**src/rtl/serial_frame_rx_multi.sv**
```systemverilog
// Key-gated serial frame receiver: synchronises Rabbit SCLK/SDIO/key into clk,
// decodes an address header and loads the payload into one of NUM_CH holding registers.
module serial_frame_rx_multi #(
   parameter int unsigned FRAME_BITS   = 184,
   parameter int unsigned NUM_CH       = 2,
   parameter int unsigned ADDR_BITS    = 1,
   parameter int unsigned TIMEOUT_CLKS = 4096
) (
   input  logic                         clk,
   input  logic                         reset_n,
   input  logic                         sclk_in,
   input  logic                         sdio_in,
   input  logic                         init_key_flag,
   output logic [NUM_CH*FRAME_BITS-1:0] data_out,
   output logic [NUM_CH-1:0]            ch_valid,
   output logic                         frame_err,
   output logic                         overrun,
   output logic                         busy
);

   localparam int unsigned TOTAL_BITS = ADDR_BITS + FRAME_BITS;
   localparam int unsigned CNT_W      = $clog2(TOTAL_BITS + 1);
   localparam int unsigned TO_W       = $clog2(TIMEOUT_CLKS + 1);

   typedef enum logic [1:0] {S_IDLE, S_SHIFT, S_HOLD} state_t;

   state_t                         r_state;
   logic                           r_sclk_meta, r_sclk_sync, r_sclk_prev;
   logic                           r_sdio_meta, r_sdio_sync;
   logic                           r_key_meta, r_key_sync, r_key_prev;
   logic [CNT_W-1:0]               r_cnt;
   logic [TO_W-1:0]                r_to_cnt;
   logic [TOTAL_BITS-1:0]          r_shift;
   logic [NUM_CH*FRAME_BITS-1:0]   r_data;
   logic [NUM_CH-1:0]              r_ch_valid;
   logic                           r_frame_err;
   logic                           r_overrun;
   logic                           r_busy;

   logic                           w_sclk_rise;
   logic                           w_key_fall;
   logic [ADDR_BITS-1:0]           w_addr;
   logic [FRAME_BITS-1:0]          w_payload;
   logic [NUM_CH-1:0]              w_hit;

   // Key sync resets low so a key already held low across reset is not seen as a new frame.
   always_ff @(posedge clk or negedge reset_n) begin
      if (!reset_n) begin
         r_sclk_meta <= 1'b0;
         r_sclk_sync <= 1'b0;
         r_sclk_prev <= 1'b0;
         r_sdio_meta <= 1'b0;
         r_sdio_sync <= 1'b0;
         r_key_meta  <= 1'b0;
         r_key_sync  <= 1'b0;
         r_key_prev  <= 1'b0;
      end else begin
         r_sclk_meta <= sclk_in;
         r_sclk_sync <= r_sclk_meta;
         r_sclk_prev <= r_sclk_sync;
         r_sdio_meta <= sdio_in;
         r_sdio_sync <= r_sdio_meta;
         r_key_meta  <= init_key_flag;
         r_key_sync  <= r_key_meta;
         r_key_prev  <= r_key_sync;
      end
   end

   assign w_sclk_rise = r_sclk_sync & ~r_sclk_prev;
   assign w_key_fall  = ~r_key_sync & r_key_prev;
   assign w_addr      = r_shift[TOTAL_BITS-1 -: ADDR_BITS];
   assign w_payload   = r_shift[FRAME_BITS-1:0];

   always_comb begin
      w_hit = '0;
      for (int c = 0; c < NUM_CH; c++) begin
         w_hit[c] = (w_addr == ADDR_BITS'(c));
      end
   end

   // Frame FSM; completion is checked before key/timeout so a last bit coincident with key rise still lands.
   always_ff @(posedge clk or negedge reset_n) begin
      if (!reset_n) begin
         r_state     <= S_IDLE;
         r_cnt       <= '0;
         r_to_cnt    <= '0;
         r_shift     <= '0;
         r_data      <= '0;
         r_ch_valid  <= '0;
         r_frame_err <= 1'b0;
         r_overrun   <= 1'b0;
         r_busy      <= 1'b0;
      end else begin
         r_ch_valid  <= '0;
         r_frame_err <= 1'b0;
         case (r_state)
            S_IDLE: begin
               r_cnt <= '0;
               if (w_key_fall) begin
                  r_state   <= S_SHIFT;
                  r_busy    <= 1'b1;
                  r_overrun <= 1'b0;
                  r_to_cnt  <= '0;
               end
            end
            S_SHIFT: begin
               if (r_cnt == CNT_W'(TOTAL_BITS)) begin
                  r_state <= S_HOLD;
                  r_busy  <= 1'b0;
                  if (w_sclk_rise) r_overrun <= 1'b1;
                  if (|w_hit) begin
                     r_ch_valid <= w_hit;
                     for (int c = 0; c < NUM_CH; c++) begin
                        if (w_hit[c]) r_data[c*FRAME_BITS +: FRAME_BITS] <= w_payload;
                     end
                  end else begin
                     r_frame_err <= 1'b1;
                  end
               end else if (w_sclk_rise) begin
                  r_shift  <= {r_shift[TOTAL_BITS-2:0], r_sdio_sync};
                  r_cnt    <= r_cnt + CNT_W'(1);
                  r_to_cnt <= '0;
               end else if (r_key_sync || (r_to_cnt == TO_W'(TIMEOUT_CLKS - 1))) begin
                  r_state     <= S_IDLE;
                  r_busy      <= 1'b0;
                  r_frame_err <= 1'b1;
               end else begin
                  r_to_cnt <= r_to_cnt + TO_W'(1);
               end
            end
            S_HOLD: begin
               if (w_sclk_rise) r_overrun <= 1'b1;
               if (r_key_sync)  r_state   <= S_IDLE;
            end
            default: begin
               r_state <= S_IDLE;
               r_busy  <= 1'b0;
            end
         endcase
      end
   end

   assign data_out  = r_data;
   assign ch_valid  = r_ch_valid;
   assign frame_err = r_frame_err;
   assign overrun   = r_overrun;
   assign busy      = r_busy;

endmodule
```
**config.mk**
```make
export PLATFORM = ihp-sg13g2
export DESIGN_NAME = serial_frame_rx_multi
export DESIGN_NICKNAME = d
export VERILOG_FILES = /design/src/rtl/serial_frame_rx_multi.sv
export SDC_FILE = /design/constraint.sdc
export NUM_CORES = 1
export LEC_CHECK = 0
export BUFFER_PORTS_ARGS = -buffer_cell sg13g2_buf_2
export CORE_AREA = 35 35 334 337
export CTS_CLUSTER_DIAMETER = 60
export DETAILED_ROUTE_END_ITERATION = 16
export DIE_AREA = 0 0 369 372
export PLACE_DENSITY_LB_ADDON = 0.15
export RECOVER_POWER = 50
export SYNTH_ARGS = -nofsm -noshare
export SYNTH_HDL_FRONTEND = slang
export SYNTH_SLANG_ARGS = --single-unit
```
**constraint.sdc**
```tcl
create_clock -name clk -period 1.3 [get_ports clk]
set_input_delay 0.195 -clock clk [delete_from_list [all_inputs] [get_ports clk]]
set_output_delay 0.195 -clock clk [all_outputs]
set_load 0.03 [all_outputs]
```
==> results.tsv, run 1 <==
metric	value	unit
switching power total	6520	µW
Clk network pwr share	38.2	%
cell area after synthesis	42600	µm²
top post-synthesis cells by count	dfrbpq_1, mux2_1, buf_16	
Ports	378	
wire per inst	40.2	µm
DRT antenna net count	0	
Logic pwr share	4.1	%
top cell type by total area after synthesis	dfrbpq_1	
Worst EP required	1520	ps
reg2reg end	data_out[207]	
Reg2Reg Setup Slack	-7	ps
share of cells above drive strength 1	29.5	%
GRT Overall Usage	7.79	%
Tapcells	0	
P_leak	2.74	µW
register area share after synthesis	67.8	%
Die X	369	µm
Hold Path Class	reg -> reg	
vias in the first global route	14700	
Hold Worst Slack	191	ps
Switching Share	15.0	%
std cell rows	79	
placed cell area	46900	µm²
CP Launch Type	flop	
Final min period	1310	ps
synth unique cells	30	
RSZ-0062 raised after global routing	true	
Worst Hold End	r_sclk_sync	
Int Pwr	36900	µW
failing checks	fanout limit, setup timing	
Clk Tree Root Cell	buf_16	
IO Port Bufs	377	
Area contributors post-synth	dfrbpq_1, mux2_1, buf_16	
PD cells	809	nW/µm²
1st-iter DRT viols	488	
Starting Density	47.8	%
final instance area	53700	µm²
setup_tns	-54.8	ps
core area	89200	µm²
Remaining DRCs	0	
clk sinks	589	
largest net degree at the start of global routing	17	
Mapped Avg Cell Area	31.2	µm²
drt first pass iters	4	
max-fanout violation count	1	
first-pass GRT wire length	121	mm
Setup CP Type	reg -> reg	
initial antenna violation count	0	
reported max-cap violation count	0	
final WL	84.3	mm
Hold Path Depth	0	
Layout area overhead	26.1	%
cell with the most instances after synthesis	dfrbpq_1	
Worst-Margin Slew	355	ps
HP Start	r_sclk_meta	
n_diodes	0	
Seq pwr share	57.7	%
post-synthesis register bit count	589	
clk buf depth	3	
Chip Height	372	µm
arrival time worst endpoint	1520	ps
RePlAce Congestion	0.584	
final hold vios	0	
reg2reg path depth	9	
Reg clk slew, reported paths	20	ps
Worst R2R Start	r_cnt[7]	
Tot Pwr	43400	µW
yosys warns	1	
status	finished, violations left	
Layout Utilization	60.2	%
Yosys top cell area share	67.8	%
f_max	765	MHz
global route total overflow	0	
Clk Latency, worst-skew pair	340	ps
crit path capture type	flop	
final setup vio count	13	
crit share post-route	101	%
Synth Flop Type	dfrbpq_1	
clk_skew	10.7	ps
Fill cells	4028	
cells after synthesis	1365	
Max Slew Vio Count	0	
syn_nets	1370	
Max IR drop VDD	9.05	mV
nets	2081	
CTS buffer count	95	
Slew HR	85.8	%
Worst Slack Setup Final	-7.42	ps
Die Area	137000	µm²
Via density	6.19	
via count	13000	
hpwl dp	65.1	mm
H-tree Lvls	4	
CP Max Fanout	8	
CTS tree	built	
[kinds of logic (layout without fill, tap and decap cells)]
| logic type | count (synthesis) | after routing | share of synthesized area, % |
|---|---|---|---|
| muxes | 558 | 558 | 23.8 |
| and+or+nand+nor | 89 | 89 | 2.01 |
| DFF | 589 | 589 | 67.8 |
| AOI/OAI and AO/OA | 36 | 36 | 0.852 |
| xor gates and xnor gates | 4 | 4 | 0.136 |
| buffers and inverters | 89 | 819 | 5.46 |
[registers in the layout (all words and copies together) (netlist names)]
| signal | count |
|---|---|
| r_to_cnt | 13 |
| r_sclk_meta | 1 |
| r_key_meta | 1 |
| data_out | 368 |
| r_key_sync | 1 |
| r_key_prev | 1 |
| r_sdio_meta | 1 |
| r_sclk_prev | 1 |
| ch_valid | 2 |
| r_shift | 185 |
| busy | 1 |
| r_sdio_sync | 1 |
| r_sclk_sync | 1 |
| overrun | 1 |
| r_state | 2 |
| r_cnt | 8 |
| frame_err | 1 |
[how the worst max path moves through the flow]
stage | from | end | cells past startpoint
after CTS | r_cnt[0] | data_out[102] | 8
after global routing | r_cnt[7] | data_out[144] | 8
after global placement | r_cnt[7] | data_out[268] | 7
final | r_cnt[7] | data_out[207] | 9
after detailed placement | r_cnt[7] | data_out[310] | 8
after floorplan | r_cnt[3] | data_out[218] | 9
[metrics by stage]
step | std cells | setup slack, ps
after detailed placement | 1938 | -308
final | 2095 | -7.42
after CTS | 2078 | -53.9
after global placement | 1935 | -66.2
after floorplan | 1365 | 46.6
after global routing | 2095 | -118
[power groups by stage]
| stage | combinational, µW | sequential, µW | clock (µW) |
|---|---|---|---|
| 2_1_floorplan | 1080 | 25200 | 0 |
| 3_3_place_gp | 1750 | 25200 | 0 |
| 3_5_place_dp | 1780 | 25200 | 0 |
| 4_1_cts | 1810 | 25100 | 16700 |
| 5_1_grt | 1930 | 25100 | 17400 |
| 6_report | 1780 | 25000 | 16600 |
[final cells by class]
cell class	instances	area (µm²)	area share (%)
clock inverters	15	90.7	0.169
flip-flops and latches	589	28900	53.8
clock buffers	101	4520	8.41
inverters	12	65.3	0.122
repair buffers	691	8740	16.3
multi-input cells	687	11400	21.3
[what timing repair did]
| item | CTS | global route |
|---|---|---|
| hold endpoints to repair | 3 | 0 |
| pin swaps | 3 | 4 |
| resized for setup | 85 | 101 |
| endpoints found under the setup margin | 278 | 438 |
| hold buffers | 3 | 0 |
| cloned | 0 | 0 |
| setup buffers | 22 | 21 |
[cells in the final DEF (no fill, tap or decap)]
cell	instances
a21o_1	3
a21oi_1	11
a21oi_2	2
a221oi_1	1
a22oi_1	5
and2_1	10
and3_1	3
and4_1	2
buf_1	182
buf_16	156
buf_2	396
buf_4	9
buf_8	46
dfrbpq_1	588
dfrbpq_2	1
dlygate4sd3_1	3
inv_1	24
inv_2	2
inv_4	1
mux2_1	558
nand2_1	5
nand2b_1	4
nand2b_2	1
nand3_1	13
nand3b_1	4
nand4_1	13
nor2_1	13
nor2_2	2
nor2b_1	8
nor3_1	3
nor3_2	3
o21ai_1	14
or2_1	3
or3_1	2
xor2_1	4
[critical path, stage by stage (launching register included)]
cell      delay (ps)
dfrbpq_1         180
and4_1           190
and3_1           160
nand3_1          100
buf_2            110
buf_8             80
buf_16            80
buf_16            80
buf_8             90
mux2_1           130
[per-layer routing]
metal / up-vias / wire [µm] / GRT usage [%]
Metal5: - / 0 / 0
Metal4: 0 / 442 / 0
Metal3: 86 / 40000 / 13.5
Metal2: 6051 / 43900 / 18.0
Metal1: 6828 / - / -
No activity file was read; power rests on OpenSTA's default activity.
==> run 2, diff against run 1 <==
--- a/config.mk
+++ b/config.mk
@@ -6,10 +6,10 @@
 export NUM_CORES = 1
 export LEC_CHECK = 0
 export BUFFER_PORTS_ARGS = -buffer_cell sg13g2_buf_2
-export CORE_AREA = 35 35 334 337
+export CORE_AREA = 35 35 308 366
 export CTS_CLUSTER_DIAMETER = 60
 export DETAILED_ROUTE_END_ITERATION = 16
-export DIE_AREA = 0 0 369 372
+export DIE_AREA = 0 0 343 401
 export PLACE_DENSITY_LB_ADDON = 0.15
 export RECOVER_POWER = 50
 export SYNTH_ARGS = -nofsm -noshare
==> run 2 against run 1 <==
The run ends with fanout limit unresolved. Maximum frequency up 1.9%. Clock power about the same. Sequential cell count unchanged. Critical path depth down 3. Utilization down 1.2 points. Non-clock buffer count down 32. Via count down 2.7%. Hold slack better by 2.3 ps. Power down 0.91%. Combinational power down 3%. Final cell count down 2.0%.
==> results.tsv, run 2 (same netlist as run 1, synthesis figures left out) <==
metric	value	unit
status	finished, violations left	
failing checks	fanout limit	
Worst-Margin Slew	309	ps
Critical Path, Cell by Cell	and4_1 -> nand3_1 -> nor3_2 -> buf_8 -> buf_2 -> mux2_1	
Worst Slack Setup Final	16.8	ps
Worst R2R Start	r_cnt[7]	
final WL	83.2	mm
H-tree Lvls	4	
Layout area overhead	22.8	%
HP Start	r_sdio_meta	
Metal4 WL	141	µm
CTS tree	built	
reg2reg end	data_out[163]	
clk_skew	7.61	ps
std cell rows	86	
Layout Utilization	59.0	%
clk sinks	589	
dpl ws	-68.1	ps
Setup CP Type	reg -> reg	
Reg2Reg Setup Slack	20	ps
DRT Metal2 WL	39.4	mm
wire per inst	40.5	µm
Finished Layout Cells	2053	
CP Max Fanout	8	
1st-iter DRT viols	459	
WP buf/inv	2	
DRT antenna net count	0	
RePlAce Congestion	0.590	
CTS buffer count	93	
final hold vios	0	
GRT Overall Usage	7.70	%
Max IR drop VDD	11.9	mV
placed cell area	47000	µm²
crit share post-route	98.7	%
CP Launch Type	flop	
vias in the first global route	14500	
Clk Latency, worst-skew pair	330	ps
Tot Pwr	43000	µW
WL Metal3	43.7	mm
initial antenna violation count	0	
Final min period	1280	ps
Fill cells	4101	
Remaining DRCs	0	
Slowest Stage Delay on Critical Path	180	ps
Worst Hold End	r_sdio_sync	
crit path capture type	flop	
largest net degree at the start of global routing	17	
drt first pass iters	4	
clk buf depth	3	
n_diodes	0	
RSZ-0062 raised after global routing	true	
most frequent cells in the layout	dfrbpq_1, mux2_1, buf_2	
Tapcells	0	
via count	12600	
PD cells	823	nW/µm²
slowest CP cell	dfrbpq_2	
Die X	343	µm
arrival time worst endpoint	1490	ps
Clk Tree Root Cell	buf_16	
Chip Height	401	µm
Slew HR	87.7	%
global route total overflow	0	
Via density	6.15	
hpwl dp	65.1	mm
most common cell after layout, fill and taps aside	dfrbpq_1	
placed cells	1923	
first-pass GRT wire length	120	mm
Starting Density	48.0	%
core area	88600	µm²
number of flip-flops in the largest register	368	
final setup vio count	0	
IO Port Bufs	377	
max-fanout violation count	1	
Die Area	138000	µm²
f_max	779	MHz
share of cells above drive strength 1	26.1	%
Hold Path Class	reg -> reg	
nets	2047	
Worst EP required	1510	ps
Reg clk slew, reported paths	20	ps
Hold Path Depth	0	
P_leak	2.76	µW
reg2reg path depth	6	
Ports	378	
reported max-cap violation count	0	
CP top delay family	simple AND/OR/NAND/NOR gates	
Max Slew Vio Count	0	
final instance area	52300	µm²
run 2: cell count changes in the layout (fill, tap and decap cells not counted), moves of 2 or more:
cell    delta
inv_1      -7
buf_8      -6
buf_2     -66
inv_2      -2
buf_16    -27
buf_4     +17
buf_1     +48
run 2: what timing repair did:
item	4_1_cts	5_1_grt
hold endpoints to repair	3	0
endpoints found under the setup margin	324	327
hold buffers	3	0
resized for setup	15	72
pin swaps	5	3
setup buffers	7	15
run 2: cell type report:
class,instances,area [µm²],area share (%)
multi-input combinational,687,11400,21.8
sequential,589,28900,55.2
inverter,12,65.3,0.125
timing repair buffer,659,7440,14.2
clock buffer,99,4450,8.51
clock inverter,7,49.0,0.0937
run 2: worst register-to-register path: stages, from the launching register on:
cell and delay, ps:
dfrbpq_2 180, and4_1 170, nand3_1 120, nor3_2 170
buf_8 160, buf_2 170, mux2_1 190
run 2: worst max-delay path by stage:
stage / from / endpoint / slack [ps] / cells past startpoint
detailed placement: r_cnt[7] / r_shift[42] / -70 / 7
floorplan: r_cnt[3] / data_out[218] / 50 / 9
global route: r_cnt[7] / data_out[7] / -80 / 7
global placement: r_cnt[7] / r_shift[43] / -60 / 7
CTS: r_cnt[0] / data_out[83] / -4 / 7
finish: r_cnt[7] / data_out[163] / 20 / 6
run 2: per-stage QoR:
stage	hold WS, ps	setup TNS, ps
6_report	193	0
5_1_grt	197	-9030
4_1_cts	195	-4.39
3_5_place_dp	188	-4390
3_3_place_gp	186	-2400
2_1_floorplan	184	0
run 2: layer usage:
layer   vias up  global-route usage [%]  share of wire [%]
Metal5        -                       0                  0
Metal4        0                       0               0.17
Metal3       32                    14.6                 53
Metal2     5866                    16.3                 47
Metal1     6722                       -                  -
run 2: report_power, final:
group	switching [µW]	internal [µW]	total, µW
registers	137	24900	25000
clock network	5300	11000	16300
logic	904	829	1730
==> run 3, diff against run 2 <==
--- a/config.mk
+++ b/config.mk
@@ -10,6 +10,7 @@
 export CTS_CLUSTER_DIAMETER = 60
 export DETAILED_ROUTE_END_ITERATION = 16
 export DIE_AREA = 0 0 343 401
+export MAX_ROUTING_LAYER = Metal4
 export PLACE_DENSITY_LB_ADDON = 0.15
 export RECOVER_POWER = 50
 export SYNTH_ARGS = -nofsm -noshare
==> run 3 against run 2 <==
The run still ends with fanout limit unresolved. Global-route usage up 2.9 points. Sequential cell count is the same. Worst setup slack better by 3.0 ps. Critical path type unchanged. Critical endpoint is now data_out[7].
==> results.tsv, run 3 (same netlist as run 1, synthesis figures left out) <==
metric	value	unit
status	finished, violations left	
failing checks	fanout limit	
most common cell after layout, fill and taps aside	dfrbpq_1	
nets	2046	
Setup CP Type	reg -> reg	
Slowest Stage Delay on Critical Path	180	ps
wire per inst	40.5	µm
Reg clk slew, reported paths	20	ps
Worst Slack Setup Final	19.9	ps
Chip Height	401	µm
final WL	83.2	mm
Crit. Startpoint	r_cnt[7]	
Layout area overhead	23.0	%
CP Launch Type	flop	
CP endpoint	data_out[7]	
Max IR drop VDD	11.9	mV
instance count on the critical path	7	
Worst-Margin Slew	307	ps
hpwl dp	65.1	mm
first-pass GRT wire length	120	mm
arrival time worst endpoint	1490	ps
CP top delay family	simple AND/OR/NAND/NOR gates	
Clk Latency, worst-skew pair	330	ps
dpl ws	-68.1	ps
RePlAce Congestion	0.739	
reg2reg path depth	7	
Die Area	138000	µm²
DRT antenna net count	0	
GRT Overall Usage	10.6	%
placed cell area	47000	µm²
clk buf depth	3	
std cell rows	86	
Starting Density	48.0	%
Final min period	1280	ps
WP buf/inv	3	
crit share post-route	98.5	%
global route total overflow	0	
Clk Tree Root Cell	buf_16	
clk_skew	6.58	ps
slowest CP cell	dfrbpq_2	
CTS buffer count	93	
Die X	343	µm
setup_tns	0	ps
CP Max Fanout	7	
P_leak	2.76	µW
final hold vios	0	
Worst R2R Start	r_cnt[7]	
reported max-cap violation count	0	
final setup vio count	0	
Hold Path Class	reg -> reg	
Tapcells	0	
Via density	6.15	
via count	12600	
clk sinks	589	
PD cells	821	nW/µm²
reg2reg end	data_out[7]	
largest net degree at the start of global routing	17	
Critical Path, Cell by Cell	and4_1 -> nand3_1 -> nor3_2 -> buf_8 -> buf_16 -> buf_1 -> mux2_1	
CTS tree	built	
initial antenna violation count	0	
RSZ-0062 raised after global routing	true	
Ports	378	
core area	88600	µm²
1st-iter DRT viols	377	
f_max	781	MHz
n_diodes	0	
Slew HR	87.8	%
most frequent cells in the layout	dfrbpq_1, mux2_1, buf_2	
share of cells above drive strength 1	26.1	%
Tot Pwr	43000	µW
max-fanout violation count	1	
crit path capture type	flop	
final instance area	52400	µm²
drt first pass iters	4	
number of flip-flops in the largest register	368	
Worst EP required	1500	ps
Max Slew Vio Count	0	
HP Start	r_sdio_meta	
H-tree Lvls	4	
Remaining DRCs	0	
vias in the first global route	14600	
Reg2Reg Setup Slack	20	ps
IO Port Bufs	377	
==> run 3: changes by cell type in the layout (fill, tap and decap cells not counted), sizes merged <==
cell,before,now
buf,755,754
==> run 3: per-layer routing <==
metal   up-vias  GRT usage (%)  wire length, µm
Metal5        -              -                0
Metal4        0              0              223
Metal3       39           14.6            43600
Metal2     5850           16.3            39400
Metal1     6726              -                -
==> run 3: timing repair <==
item,in CTS,in global routing
endpoints found under the setup margin,324,329
hold buffers,3,0
gates cloned,0,0
endpoints found under the hold margin,3,0
setup buffers,7,14
resized for setup,15,84
pin swaps,5,3
==> run 3: metrics by stage <==
step	utilization (%)	hold slack (ps)	std cells
finish	59.1	193	2052
global route	59.1	197	2052
floorplan	-	184	1365
detailed placement	53.0	188	1923
global placement	53.0	186	1923
CTS	58.4	195	2039
==> run 3: worst min-delay path by stage <==
stage | cells past startpoint | endpoint | slack [ps]
after floorplan | 0 | r_key_sync | 180
after global placement | 0 | r_sclk_sync | 190
after detailed placement | 0 | r_sclk_sync | 190
after CTS | 0 | r_sdio_sync | 190
after global routing | 0 | r_sdio_sync | 200
final | 0 | r_sdio_sync | 190
==> run 3: cell type report <==
class	instances	area [µm²]
sequential	589	28900
inverter	12	65.3
multi-input combinational	687	11400
clock buffer	99	4450
clock inverter	7	49.0
timing repair buffer	658	7550
fill	4086	36300
==> run 3: power breakdown <==
part           internal (µW)  switching, µW
clock                  11000           5280
combinational            840            903
sequential             24900            138
